**src/rtl/cpu_pkg.sv**
```systemverilog
// Shared opcode, state, ALU and PC-source encodings for the multicycle CPU.
// CU_JUMP_LINK_EN enables decoding of jal and jr; otherwise both fall to nop.
package cpu_pkg;

   localparam logic [5:0] OP_ADD  = 6'b000000;
   localparam logic [5:0] OP_SUB  = 6'b000001;
   localparam logic [5:0] OP_ADDI = 6'b000010;
   localparam logic [5:0] OP_OR   = 6'b010000;
   localparam logic [5:0] OP_AND  = 6'b010001;
   localparam logic [5:0] OP_ORI  = 6'b010010;
   localparam logic [5:0] OP_SLL  = 6'b011000;
   localparam logic [5:0] OP_SLT  = 6'b100110;
   localparam logic [5:0] OP_SW   = 6'b110000;
   localparam logic [5:0] OP_LW   = 6'b110001;
   localparam logic [5:0] OP_BEQ  = 6'b110100;
   localparam logic [5:0] OP_J    = 6'b111000;
   localparam logic [5:0] OP_JR   = 6'b111001;
   localparam logic [5:0] OP_JAL  = 6'b111010;
   localparam logic [5:0] OP_HALT = 6'b111111;

   // sHALT shares the sIF code; the separate halt flag tells them apart
   localparam logic [2:0] S_IF     = 3'b000;
   localparam logic [2:0] S_ID     = 3'b001;
   localparam logic [2:0] S_EXE_LS = 3'b010;
   localparam logic [2:0] S_MEM    = 3'b011;
   localparam logic [2:0] S_WB_LD  = 3'b100;
   localparam logic [2:0] S_EXE_BR = 3'b101;
   localparam logic [2:0] S_EXE_AL = 3'b110;
   localparam logic [2:0] S_WB_AL  = 3'b111;

   localparam logic [2:0] ALU_ADD = 3'b000;
   localparam logic [2:0] ALU_SUB = 3'b001;
   localparam logic [2:0] ALU_OR  = 3'b010;
   localparam logic [2:0] ALU_AND = 3'b011;
   localparam logic [2:0] ALU_SLL = 3'b100;
   localparam logic [2:0] ALU_SLT = 3'b101;

   localparam logic [1:0] PCSRC_SEQ = 2'b00;
   localparam logic [1:0] PCSRC_BR  = 2'b01;
   localparam logic [1:0] PCSRC_JR  = 2'b10;
   localparam logic [1:0] PCSRC_J   = 2'b11;

   localparam logic [1:0] WRSEL_R31 = 2'b00;
   localparam logic [1:0] WRSEL_RT  = 2'b01;
   localparam logic [1:0] WRSEL_RD  = 2'b10;

   typedef enum logic [2:0] {
      CLS_NOP,
      CLS_AL,
      CLS_BR,
      CLS_LS,
      CLS_JMP,
      CLS_HALT
   } op_class_e;

   function automatic op_class_e classify(input logic [5:0] op);
      op_class_e cls;
      cls = CLS_NOP;
      case (op)
         OP_ADD, OP_SUB, OP_ADDI, OP_OR, OP_AND,
         OP_ORI, OP_SLL, OP_SLT:             cls = CLS_AL;
         OP_BEQ:                             cls = CLS_BR;
         OP_SW, OP_LW:                       cls = CLS_LS;
         OP_J:                               cls = CLS_JMP;
`ifdef CU_JUMP_LINK_EN
         OP_JR, OP_JAL:                      cls = CLS_JMP;
`endif
         OP_HALT:                            cls = CLS_HALT;
         default:                            cls = CLS_NOP;
      endcase
      return cls;
   endfunction

endpackage

```
**src/rtl/cu_decode.sv**
```systemverilog
// Output decode: maps registered state, halt flag, opcode and zero to control lines.
// CU_JUMP_LINK_EN selects r31 as destination for jal.
module cu_decode
   import cpu_pkg::*;
#(
   parameter int OPW = 6
) (
   input  logic           rst,
   input  logic           halt,
   input  logic [2:0]     st,
   input  logic [OPW-1:0] op,
   input  logic           zero,
   output logic           pc_wre,
   output logic           ir_wre,
   output logic           reg_wre,
   output logic [1:0]     wr_reg_sel,
   output logic           alu_src_a,
   output logic           alu_src_b,
   output logic [2:0]     alu_op,
   output logic           ext_sel,
   output logic           data_mem_wr,
   output logic           db_data_src,
   output logic [1:0]     pc_src
);

   logic [5:0] op6;
   op_class_e  cls;

   assign op6 = 6'(op);
   assign cls = classify(op6);

   always_comb begin
      pc_wre      = 1'b0;
      ir_wre      = 1'b0;
      reg_wre     = 1'b0;
      wr_reg_sel  = '0;
      alu_src_a   = 1'b0;
      alu_src_b   = 1'b0;
      alu_op      = ALU_ADD;
      ext_sel     = 1'b0;
      data_mem_wr = 1'b0;
      db_data_src = 1'b0;
      pc_src      = PCSRC_SEQ;
      // Reset and halt both silence every output, including op-derived ones
      if (!rst && !halt) begin
         ir_wre = (st == S_IF);
         case (op6)
            OP_ADD:  begin alu_op = ALU_ADD; wr_reg_sel = WRSEL_RD; end
            OP_SUB:  begin alu_op = ALU_SUB; wr_reg_sel = WRSEL_RD; end
            OP_OR:   begin alu_op = ALU_OR;  wr_reg_sel = WRSEL_RD; end
            OP_AND:  begin alu_op = ALU_AND; wr_reg_sel = WRSEL_RD; end
            OP_SLT:  begin alu_op = ALU_SLT; wr_reg_sel = WRSEL_RD; end
            OP_SLL:  begin alu_op = ALU_SLL; alu_src_a = 1'b1; wr_reg_sel = WRSEL_RD; end
            OP_ADDI: begin alu_op = ALU_ADD; alu_src_b = 1'b1; ext_sel = 1'b1; wr_reg_sel = WRSEL_RT; end
            OP_ORI:  begin alu_op = ALU_OR;  alu_src_b = 1'b1; wr_reg_sel = WRSEL_RT; end
            OP_SW:   begin alu_op = ALU_ADD; alu_src_b = 1'b1; ext_sel = 1'b1; end
            OP_LW:   begin
               alu_op = ALU_ADD; alu_src_b = 1'b1; ext_sel = 1'b1;
               wr_reg_sel = WRSEL_RT; db_data_src = 1'b1;
            end
            OP_BEQ:  begin alu_op = ALU_SUB; ext_sel = 1'b1; end
`ifdef CU_JUMP_LINK_EN
            OP_JAL:  wr_reg_sel = WRSEL_R31;
`endif
            default: ;
         endcase
         case (st)
            S_ID: begin
               if (cls == CLS_JMP) begin
                  pc_wre  = 1'b1;
                  pc_src  = (op6 == OP_JR) ? PCSRC_JR : PCSRC_J;
                  reg_wre = (op6 == OP_JAL);
               end else if (cls == CLS_NOP) begin
                  pc_wre = 1'b1;
               end
            end
            S_EXE_BR: begin
               pc_wre = 1'b1;
               pc_src = zero ? PCSRC_BR : PCSRC_SEQ;
            end
            S_WB_AL, S_WB_LD: begin
               pc_wre  = 1'b1;
               reg_wre = 1'b1;
            end
            S_MEM: begin
               pc_wre      = (op6 == OP_SW);
               data_mem_wr = (op6 == OP_SW);
            end
            default: ;
         endcase
      end
   end

endmodule

```
**src/rtl/control_unit.sv**
```systemverilog
// Multicycle CPU control unit: state register, halt flag and next-state logic.
// CU_JUMP_LINK_EN enables jal/jr sequencing (see cpu_pkg::classify).
module control_unit
   import cpu_pkg::*;
#(
   parameter int OPW = 6,
   parameter int STW = 3
) (
   input  logic           CLK,
   input  logic           RST,
   input  logic [OPW-1:0] op,
   input  logic           zero,
   output logic           PCWre,
   output logic           IRWre,
   output logic           RegWre,
   output logic [1:0]     WrRegSel,
   output logic           ALUSrcA,
   output logic           ALUSrcB,
   output logic [2:0]     ALUOp,
   output logic           ExtSel,
   output logic           DataMemWr,
   output logic           DBDataSrc,
   output logic [1:0]     PCSrc,
   output logic [STW-1:0] state
);

   logic [2:0] state_q, state_d;
   logic       halt_q, halt_d;
   op_class_e  cls;

   assign cls = classify(6'(op));

   always_comb begin
      state_d = state_q;
      halt_d  = halt_q;
      if (!halt_q) begin
         case (state_q)
            S_IF: state_d = S_ID;
            S_ID: begin
               case (cls)
                  CLS_AL:   state_d = S_EXE_AL;
                  CLS_BR:   state_d = S_EXE_BR;
                  CLS_LS:   state_d = S_EXE_LS;
                  CLS_HALT: begin state_d = S_IF; halt_d = 1'b1; end
                  default:  state_d = S_IF;
               endcase
            end
            S_EXE_AL: state_d = S_WB_AL;
            S_EXE_LS: state_d = S_MEM;
            S_MEM:    state_d = (6'(op) == OP_LW) ? S_WB_LD : S_IF;
            default:  state_d = S_IF;
         endcase
      end
   end

   always_ff @(posedge CLK) begin
      if (RST) begin
         state_q <= S_IF;
         halt_q  <= 1'b0;
      end else begin
         state_q <= state_d;
         halt_q  <= halt_d;
      end
   end

   assign state = RST ? '0 : STW'(state_q);

   cu_decode #(.OPW(OPW)) u_decode (
      .rst         (RST),
      .halt        (halt_q),
      .st          (state_q),
      .op          (op),
      .zero        (zero),
      .pc_wre      (PCWre),
      .ir_wre      (IRWre),
      .reg_wre     (RegWre),
      .wr_reg_sel  (WrRegSel),
      .alu_src_a   (ALUSrcA),
      .alu_src_b   (ALUSrcB),
      .alu_op      (ALUOp),
      .ext_sel     (ExtSel),
      .data_mem_wr (DataMemWr),
      .db_data_src (DBDataSrc),
      .pc_src      (PCSrc)
   );

endmodule

```
**config.mk**
```make
export PLATFORM = ihp-sg13g2
export DESIGN_NAME = control_unit
export DESIGN_NICKNAME = d
export VERILOG_FILES = /design/src/rtl/cpu_pkg.sv /design/src/rtl/cu_decode.sv /design/src/rtl/control_unit.sv
export SDC_FILE = /design/constraint.sdc
export NUM_CORES = 1
export LEC_CHECK = 0
export ABC_AREA = 1
export BUFFER_PORTS_ARGS = -buffer_cell sg13g2_buf_2
export CAP_MARGIN = 20
export CORE_AREA = 30 30 93 96
export DETAILED_ROUTE_END_ITERATION = 8
export DIE_AREA = 0 0 123 126
export RECOVER_POWER = 25
export REMOVE_ABC_BUFFERS = 1
export SLEW_MARGIN = 20
export SYNTH_ARGS = -nofsm -noshare
export SYNTH_HDL_FRONTEND = slang
export SYNTH_SLANG_ARGS = --single-unit
```
**constraint.sdc**
```tcl
create_clock -name CLK -period 0.99 [get_ports CLK]
set_input_delay 0.198 -clock CLK [delete_from_list [all_inputs] [get_ports CLK]]
set_output_delay 0.198 -clock CLK [all_outputs]
set_load 0.1 [all_outputs]
```
==> summary.md, run 1 <==
| Metric | Value |
|---|---|
| Status | `complete, but fails checks` |
| N_taps | `0` |
| Cts bufs inserted | `3` |
| Port Buffers | `26` |
| Crit path required time | `0.79 ns` |
| Hold Crit Depth | `3` |
| Peak supply drop | `4483 uV` |
| Tot GR Track Use | `0.04085` |
| Syn Area/Cell | `9.711 um^2` |
| WL final | `5160 um` |
| Crit path kind | `register to primary output` |
| Initial antenna violation count | `0` |
| Post-Route Utilization | `0.7000` |
| P per Cell Area | `251.1 nW/um^2` |
| Starting DRT DRC Count | `153` |
| Worst R2R Setup Slack | `-0.03 ns` |
| Area of the core | `4010 um^2` |
| Worst r2r src | `state_q[0]` |
| Max-fanout violation count | `0` |
| Area grow syn2layout | `175.3%` |
| Remaining global-route overflow | `0` |
| Post-synthesis sequential area ratio | `0.1922` |
| Worst-path clk slew | `0.04 ns` |
| RSZ-0062 raised after global routing | `yes` |
| H-Tree Depth | `1` |
| First drt pass iteration count | `4` |
| Max-slew violations | `0` |
| Max-cap viol count | `0` |
| Final HPWL DP | `3102 um` |
| Site Rows | `17` |
| Peak fanout along the critical path | `2` |
| Total power | `0.0007049 W` |
| Hold buffer count at cts | `0` |
| R2R cell count | `7` |
| Routability cong. | `0.5133` |
| Syn. warnings | `1` |
| Worst-skew pair later-pin latency | `0.14 ns` |
| Max Clk Rate | `778.1 MHz` |
| Final hold violations | `0` |
| FF-to-FF End | `state_q[0]` |
| CTS tree | `built` |
| Hold path startpoint | `RST` |
| Cells after Synth | `105` |
| I/O pin cnt | `27` |
| Arrival time worst endpoint | `1.09 ns` |
| Antenna cells | `0` |
| CTS Sinks | `4` |
| Layout Skew | `0.006314 ns` |
| CTS root buf | `buf_2` |
| CP Launch Type | `register` |
| Vias per inst | `5.647` |
| Top_reg_cell synth | `dfrbpq_1` |
| Clock Tree Buf Depth | `2` |
| Slew headroom | `0.9315` |
| Largest net degree at the start of global routing | `8` |
| Failing checks | `negative setup slack` |
| Routed via count | `1,135` |
| Worst Hold End | `halt_q` |
| Crit. End Element | `primary output` |
| Slew @ Worst Pin | `0.1718 ns` |
| Wire length of the first global-routing pass | `7243 um` |
| DRC errors left | `0` |
| Hold crit path type | `input pin to register` |
| Nets | `212` |
| Final setup viols | `17` |
| Yosys reg bits | `4` |
| Die height | `126 um` |
| Fin crit period | `1.285 ns` |
| Initial core utilization | `0.2543` |
| Vias in the first global route | `1,095` |
| Die W | `123 um` |
| Worst setup margin | `-0.2953 ns` |
| Final period util | `1.298` |
| Die area | `15,500 um^2` |
| Share of cells above drive strength 1 | `0.4876` |
| DRT antenna net count | `0` |
| Leak pwr | `120.5 nW` |
| Synthesized area | `1020 um^2` |
| Library cells used by synthesis | `21` |
| Routed len/inst | `25.67 um` |
[cell usage after synthesis (2+ instances only)]
cell type,n,area [um^2]
inv_2,2,14.52
nor3_1,4,36.29
nand4_1,2,21.77
nor2_1,15,108.9
nand2_1,19,137.9
a21oi_1,11,99.79
o21ai_1,2,18.14
a221oi_1,2,29.03
nor4_1,2,21.77
nand3_1,10,90.72
dfrbpq_1,4,196.0
inv_4,2,21.77
nor2_2,3,32.66
inv_1,20,108.9
[registers in the layout, indices dropped and copies added (netlist names)]
| register | count |
|---|---|
| state_q | 3 |
| halt_q | 1 |
[through the flow]
stage / worst slack (ns) / hold slack (ns) / TNS (ns) / instances / area, um^2
2_1_floorplan: -0.9493 / 0.2507 / -8.688 / 108 / 1041
3_3_place_gp: -0.2555 / 0.3768 / -3.062 / 185 / 2212
3_5_place_dp: -0.3255 / 0.3896 / -3.714 / 185 / 2212
4_1_cts: -0.2242 / 0.3148 / -2.440 / 200 / 2645
5_1_grt: -0.3415 / 0.3463 / -3.511 / 201 / 2807
6_report: -0.2953 / 0.3377 / -2.438 / 201 / 2807
[area by class of cell]
type | instances | area [um^2]
Timing Repair Buffer | 90 | 1560
Multi-Input combinational cell | 75 | 800.2
Sequential cell | 4 | 199.6
Tie cell | 4 | 29.03
Fill cell | 174 | 1203
Inverter | 25 | 190.5
Clock buffer | 3 | 27.22
[worst max-delay path, cell delays in order, from the launching register on]
cell and delay (ns):
dfrbpq_2 0.21, inv_4 0.03, nor2_2 0.06, nand2_2 0.08
a21oi_2 0.08, nor2b_2 0.13, nand3_1 0.16, nand2_2 0.09
buf_16 0.10
[logic make-up (layout without fill, tap and decap cells)]
family / after synthesis / count (layout) / share of synthesized area
simple gates: 59 / 59 / 0.4858
other cells: 1 / 4 / 0.007118
flops: 4 / 4 / 0.1922
buf+inv: 25 / 118 / 0.1601
compound gates: 16 / 16 / 0.1548
[cell usage in the layout, fill, tap and decap left out, types with 5 or more instances in the layout]
cell type / instances
a21oi_1: 6
a21oi_2: 5
buf_1: 45
buf_16: 19
buf_2: 19
buf_8: 9
inv_1: 13
inv_2: 7
nand2_1: 9
nand2_2: 11
nand3_1: 10
nor2_1: 5
nor2_2: 13
[where the power goes]
| group | switching [W] | internal [W] |
|---|---|---|
| clock network | 0.0000468 | 0.0000592 |
| logic | 0.000189 | 0.000177 |
| registers | 0.00000416 | 0.000228 |
| total | 0.000240 | 0.000465 |
[what timing repair did]
action | 4_1_cts | 5_1_grt
endpoints found under the setup margin | 16 | 21
pin swaps | 13 | 21
setup buffers | 15 | 12
resized for setup | 52 | 28
[layer usage]
layer | vias up | global-route usage | wire [um]
Metal4 | 0 | 0.001494 | 376
Metal3 | 61 | 0.05606 | 2038
Metal5 | - | 0 | 0
Metal1 | 533 | - | -
Metal2 | 541 | 0.1135 | 2745
[worst max-delay path by stage]
stage               startpoint          end  slack (ns)
global placement         op[1]        PCWre       -0.26
floorplan               halt_q       RegWre       -0.95
finish              state_q[0]     PCSrc[0]       -0.30
CTS                 state_q[0]     PCSrc[0]       -0.22
global route        state_q[0]     PCSrc[0]       -0.34
detailed placement       op[2]  WrRegSel[0]       -0.33
Note: power is estimated with default switching activity, not from simulation.
==> run 2, diff against run 1 <==
--- a/config.mk
+++ b/config.mk
@@ -12,7 +12,6 @@
 export DETAILED_ROUTE_END_ITERATION = 8
 export DIE_AREA = 0 0 123 126
 export RECOVER_POWER = 25
-export REMOVE_ABC_BUFFERS = 1
 export SLEW_MARGIN = 20
 export SYNTH_ARGS = -nofsm -noshare
 export SYNTH_HDL_FRONTEND = slang
==> run 2 against run 1 <==
The run still ends with negative setup slack unresolved. Global-route usage down 0.30 points. Combinational power is 5.5% higher. Final area rose by 2.6%. Setup slack about the same. Power grew 4.8%. Critical path type is now input pin to primary output. Largest power group unchanged.
==> summary.md, run 2 (synthesis gave the netlist of run 1 again) <==
| Metric | Value |
|---|---|
| Critical Path Source | `op[1]` |
| Hold Crit Depth | `3` |
| R2R cell count | `9` |
| Largest register by flop count | `state_q` |
| Share of cells above drive strength 1 | `0.4833` |
| DRC errors left | `0` |
| Layout Skew | `0.01325 ns` |
| Crit path kind | `input pin to primary output` |
| CTS Sinks | `4` |
| Worst r2r src | `state_q[0]` |
| WL Metal4 | `590 um` |
| Remaining global-route overflow | `0` |
| Die area | `15,500 um^2` |
| Hold buffer count at cts | `0` |
| Arrival time worst endpoint | `1.09 ns` |
| Nets | `219` |
| Initial core utilization | `0.2543` |
| Wire length of the first global-routing pass | `6760 um` |
| Switch share | `0.3433` |
| Min Hold Slack | `0.3466 ns` |
| Logic pwr share | `0.522` |
| Cts bufs inserted | `3` |
| Final setup viols | `17` |
| Routed len/inst | `24.19 um` |
| Area of the core | `4010 um^2` |
| Max-fanout violation count | `0` |
| Hold crit path type | `input pin to register` |
| Placed Instances | `186` |
| Failing checks | `negative setup slack` |
| Crit. End Element | `primary output` |
| Vias in the first global route | `1,083` |
| Largest net degree at the start of global routing | `6` |
| Clk pwr share | `0.164` |
| Antenna cells | `0` |
| Slew headroom | `0.9150` |
| Clock Tree Buf Depth | `2` |
| Crit path cell chain | `buf_16 -> inv_8 -> o21ai_1 -> inv_1 -> nand2_2 -> nand3_1 -> nor2b_2 -> buf_2 -> inv_2 -> a21oi_2 -> buf_16` |
| Max FFs per register | `3` |
| Starting DRT DRC Count | `75` |
| Die height | `126 um` |
| Worst-skew pair later-pin latency | `0.15 ns` |
| Switching pwr | `0.0002536 W` |
| P per Cell Area | `256.5 nW/um^2` |
| CTS root buf | `buf_2` |
| Crit path to | `PCWre` |
| Initial antenna violation count | `0` |
| Peak fanout along the critical path | `5` |
| CTS tree | `built` |
| WL final | `5055 um` |
| Fin cells | `209` |
| Area grow syn2layout | `182.4%` |
| DRT antenna net count | `0` |
| Commonest non-fill, non-tap cell in the layout | `buf_1` |
| Top flop regs | `state_q x3, halt_q x1` |
| N_taps | `0` |
| Vias per inst | `5.421` |
| Commonest non-fill, non-tap cells in the layout | `59 x buf_1, 19 x buf_16, 16 x nor2_2` |
| FF-to-FF End | `state_q[2]` |
| Status | `complete, but fails checks` |
| Routed via count | `1,133` |
| Crit-path most repeated cell | `buf_16` |
| Tot GR Track Use | `0.03788` |
| Port Buffers | `26` |
| Worst setup margin | `-0.2949 ns` |
| Die W | `123 um` |
| Worst R2R Setup Slack | `-0.01 ns` |
| Max-cap viol count | `0` |
| First drt pass iteration count | `4` |
| Crit path required time | `0.79 ns` |
| Peak supply drop | `2252 uV` |
| Register share of total power | `0.314` |
| Worst-path clk slew | `0.04 ns` |
| Routed Metal3 length | `1917 um` |
| Max Clk Rate | `778.3 MHz` |
| CP max-delay cell | `o21ai_1` |
| Routability cong. | `0.5030` |
| Final hold violations | `0` |
| Max incr delay on CP | `0.14 ns` |
| I/O pin cnt | `27` |
| CP Launch Type | `input pin` |
| Final HPWL DP | `3187 um` |
| Internal | `0.0004849 W` |
| Slew @ Worst Pin | `0.2132 ns` |
| RSZ-0062 raised after global routing | `yes` |
| Max-slew violations | `0` |
| Fin crit period | `1.285 ns` |
| Hold path startpoint | `RST` |
| Final period util | `1.298` |
| WL Metal2 | `2547 um` |
| Site Rows | `17` |
| Fillers | `165` |
| H-Tree Depth | `1` |
| Leak pwr | `116.8 nW` |
==> run 2: cell types whose count changed in the layout (fill, tap and decap cells not counted), sizes merged <==
| cell | delta |
|---|---|
| buf | +8 |
==> run 2: worst max-delay path: cells and delay by family <==
family / cells / cell delay (ns)
buffers and inverters: 6 / 0.39
and+or+nand+nor: 3 / 0.26
AOI/OAI and AO/OA: 2 / 0.24
==> run 2: worst min path at each step <==
stage,slack [ns],endpoint
finish,0.35,state_q[0]
global route,0.35,state_q[0]
CTS,0.33,state_q[0]
detailed placement,0.38,state_q[0]
global placement,0.38,state_q[0]
floorplan,0.25,halt_q
==> run 2: timing repair <==
| action | 4_1_cts | 5_1_grt |
|---|---|---|
| pin swaps | 19 | 15 |
| setup buffers | 21 | 11 |
| gates resized for setup | 31 | 21 |
| setup endpoints to repair | 16 | 22 |
| endpoints found under the hold margin | 0 | 0 |
==> run 2: power by group through the flow <==
stage | Clock [W] | Sequential [W] | Combinational, W
5_1_grt | 0.000136 | 0.000232 | 0.000402
6_report | 0.000121 | 0.000232 | 0.000386
3_5_place_dp | 0 | 0.000231 | 0.000287
4_1_cts | 0.000122 | 0.000229 | 0.000344
3_3_place_gp | 0 | 0.000231 | 0.000282
2_1_floorplan | 0 | 0.000232 | 0.000137
==> run 2: routing by layer <==
| layer | vias up | part of all wire | track usage |
|---|---|---|---|
| Metal1 | 548 | - | - |
| Metal4 | 0 | 0.12 | 0 |
| Metal2 | 509 | 0.50 | 0.1022 |
| Metal5 | - | 0 | 0 |
| Metal3 | 76 | 0.38 | 0.05538 |
==> run 2: final cells by class <==
type / count / area [um^2] / share of cell area
clock buffer: 4 / 34.47 / 0.01197
timing repair buffer: 97 / 1582 / 0.5495
sequential: 4 / 201.4 / 0.06994
tie: 4 / 29.03 / 0.01008
multi-input combinational: 75 / 821.9 / 0.2854
inverter: 25 / 210.5 / 0.07309
==> run 2: per-stage QoR <==
step	total power (W)	cell area, um^2	TNS, ns	worst slack [ns]	utilization
6_report	0.0007386	2879	-2.557	-0.2949	0.7181
5_1_grt	0.0007694	2879	-3.735	-0.3532	0.7181
4_1_cts	0.0006951	2754	-2.726	-0.2428	0.6869
3_5_place_dp	0.0005183	2373	-2.738	-0.3159	0.5919
3_3_place_gp	0.0005129	2373	-2.263	-0.2474	0.5919
2_1_floorplan	0.0003695	1187	-3.083	-0.4424	-
==> run 3, diff against run 2 <==
--- a/config.mk
+++ b/config.mk
@@ -12,6 +12,7 @@
 export DETAILED_ROUTE_END_ITERATION = 8
 export DIE_AREA = 0 0 123 126
 export RECOVER_POWER = 25
+export SKIP_LAST_GASP = 1
 export SLEW_MARGIN = 20
 export SYNTH_ARGS = -nofsm -noshare
 export SYNTH_HDL_FRONTEND = slang
==> run 3 against run 2 <==
The flow still finishes with violations (negative setup slack). Global-route usage increased by 0.077 points. First-iteration DRC count increased by 21%. Register-to-register slack better by 0.02 ns. Sequential share of layout area is 0.071 points higher. Clock skew up 0.00089 ns. Clock power is essentially flat. Via count grew 1.6%. Die area is the same. Setup slack improved by 0.030 ns. Combinational power fell by 3%. Worst hold slack barely moved. Critical endpoint unchanged.
==> summary.md, run 3 (synthesis gave the netlist of run 1 again) <==
| Metric | Value |
|---|---|
| Tot GR Track Use | `0.03866` |
| Remaining global-route overflow | `0` |
| Routed len/inst | `23.92 um` |
| Vias per inst | `5.560` |
| Clk pwr share | `0.168` |
| Switching pwr | `0.0002483 W` |
| DRC errors left | `0` |
| Worst Hold End | `state_q[0]` |
| Max-fanout violation count | `0` |
| Largest net degree at the start of global routing | `6` |
| Commonest non-fill, non-tap cells in the layout | `60 x buf_1, 19 x buf_16, 16 x nor2_2` |
| Placed Instances | `186` |
| Die W | `123 um` |
| Routability cong. | `0.5030` |
| Switch share | `0.3403` |
| Cts bufs inserted | `3` |
| Crit path buf inv count | `4` |
| Fin cells | `207` |
| Hold Crit Depth | `3` |
| Vias in the first global route | `1,088` |
| Clock Tree Buf Depth | `2` |
| Worst R2R Setup Slack | `0.01 ns` |
| Max Clk Rate | `797.2 MHz` |
| Final HPWL DP | `3187 um` |
| Die height | `126 um` |
| Hold crit path type | `input pin to register` |
| Fin crit period | `1.254 ns` |
| Site Rows | `17` |
| Initial antenna violation count | `0` |
| TNS Setup | `-2.434 ns` |
| Crit. End Element | `primary output` |
| FF-to-FF End | `state_q[2]` |
| Layout Skew | `0.01414 ns` |
| Share of cells above drive strength 1 | `0.4686` |
| Max FFs per register | `3` |
| Max-slew violations | `0` |
| Max incr delay on CP | `0.19 ns` |
| Crit path cell chain | `inv_2 -> nor2_2 -> nand2_2 -> a21oi_2 -> nor2b_2 -> buf_2 -> inv_2 -> a21oi_2 -> buf_16` |
| CP top delay family | `buffers and inverters` |
| Arrival time worst endpoint | `1.06 ns` |
| Internal | `0.0004812 W` |
| CTS root buf | `buf_2` |
| Leak pwr | `117.8 nW` |
| Initial core utilization | `0.2543` |
| RSZ-0062 raised after global routing | `yes` |
| Worst-skew pair later-pin latency | `0.15 ns` |
| Fillers | `166` |
| Min Hold Slack | `0.3468 ns` |
| Area grow syn2layout | `179.5%` |
| Area of the core | `4010 um^2` |
| Antenna cells | `0` |
| Status | `complete, but fails checks` |
| CP max-delay cell | `dfrbpq_2` |
| First drt pass iteration count | `4` |
| CP Launch Type | `register` |
| Peak supply drop | `5648 uV` |
| CTS Sinks | `4` |
| Final hold violations | `0` |
| Final period util | `1.267` |
| Register share of total power | `0.317` |
| Failing checks | `negative setup slack` |
| Routed via count | `1,151` |
| Top flop regs | `state_q x3, halt_q x1` |
| Max-cap viol count | `0` |
| Hold buffer count at cts | `0` |
| Peak fanout along the critical path | `2` |
| Nets | `217` |
| Worst setup margin | `-0.2644 ns` |
| R2R cell count | `10` |
| Die area | `15,500 um^2` |
| Slew headroom | `0.9038` |
| Wire length of the first global-routing pass | `6919 um` |
| WL final | `4952 um` |
| Crit path kind | `register to primary output` |
| Crit path required time | `0.79 ns` |
| H-Tree Depth | `1` |
| Port Buffers | `26` |
| CTS tree | `built` |
| P per Cell Area | `256.0 nW/um^2` |
| Starting DRT DRC Count | `91` |
| Worst-path clk slew | `0.04 ns` |
| Logic pwr share | `0.516` |
| I/O pin cnt | `27` |
| Worst r2r src | `state_q[0]` |
| Hold path startpoint | `RST` |
| Largest register by flop count | `state_q` |
| DRT antenna net count | `0` |
| Final setup viols | `15` |
| Commonest non-fill, non-tap cell in the layout | `buf_1` |
| Slew @ Worst Pin | `0.2412 ns` |
| N_taps | `0` |
[run 3: cell types whose count changed in the layout (fill, tap and decap cells not counted)]
cell,previous run,this run
buf_2,13,10
a21oi_1,6,7
buf_1,59,60
a21oi_2,5,4
inv_2,8,9
inv_4,4,3
[run 3: cell type report]
type	count	area, um^2	area share
tie	4	29.03	0.01018
timing repair buffer	95	1562	0.5481
clock buffer	4	34.47	0.01209
inverter	25	206.8	0.07257
multi-input combinational	75	816.5	0.2864
sequential	4	201.4	0.07066
[run 3: per-stage QoR]
stage	total power (W)	area [um^2]	utilization	setup slack, ns
after CTS	0.0006925	2745	0.6846	-0.2428
after global placement	0.0005129	2373	0.5919	-0.2474
after global routing	0.0007615	2850	0.7109	-0.3376
final	0.0007296	2850	0.7109	-0.2644
after floorplan	0.0003695	1187	-	-0.4424
after detailed placement	0.0005183	2373	0.5919	-0.3159
[run 3: worst max-delay path by stage]
| stage | start | slack (ns) | to | depth (start not counted) |
|---|---|---|---|---|
| 2_1_floorplan | op[2] | -0.44 | ALUSrcB | 7 |
| 3_3_place_gp | op[1] | -0.25 | PCSrc[1] | 11 |
| 3_5_place_dp | op[1] | -0.32 | PCSrc[1] | 11 |
| 4_1_cts | state_q[0] | -0.24 | PCSrc[1] | 9 |
| 5_1_grt | state_q[0] | -0.34 | PCSrc[0] | 9 |
| 6_report | state_q[0] | -0.26 | PCWre | 9 |
[run 3: timing repair]
| action | CTS | global route |
|---|---|---|
| setup buffers | 21 | 9 |
| pin swaps | 19 | 14 |
| setup endpoints to repair | 16 | 22 |
| resized for setup | 28 | 18 |
[run 3: metal layers]
| metal | vias up | GRT usage | routed length, um | share of wire |
|---|---|---|---|---|
| Metal1 | 540 | - | - | - |
| Metal2 | 552 | 0.1028 | 2621 | 0.53 |
| Metal3 | 57 | 0.05538 | 1942 | 0.39 |
| Metal4 | 2 | 0.002988 | 385 | 0.078 |
| Metal5 | - | 0 | 3 | 0.00061 |
[run 3: worst reg2reg max path: stages, from the launching register on]
cell	delay [ns]
dfrbpq_2	0.19
inv_2	0.03
buf_1	0.08
buf_8	0.08
nand2_2	0.05
inv_2	0.04
buf_1	0.07
a21oi_1	0.07
nand2_1	0.08
a21oi_2	0.07
a21oi_1	0.08
[run 3: power groups by stage]
stage               combinational, W  sequential, W  clock, W
floorplan                   0.000137       0.000232         0
global placement            0.000282       0.000231         0
detailed placement          0.000287       0.000231         0
CTS                         0.000342       0.000229  0.000122
global route                0.000394       0.000231  0.000136
finish                      0.000376       0.000231  0.000122
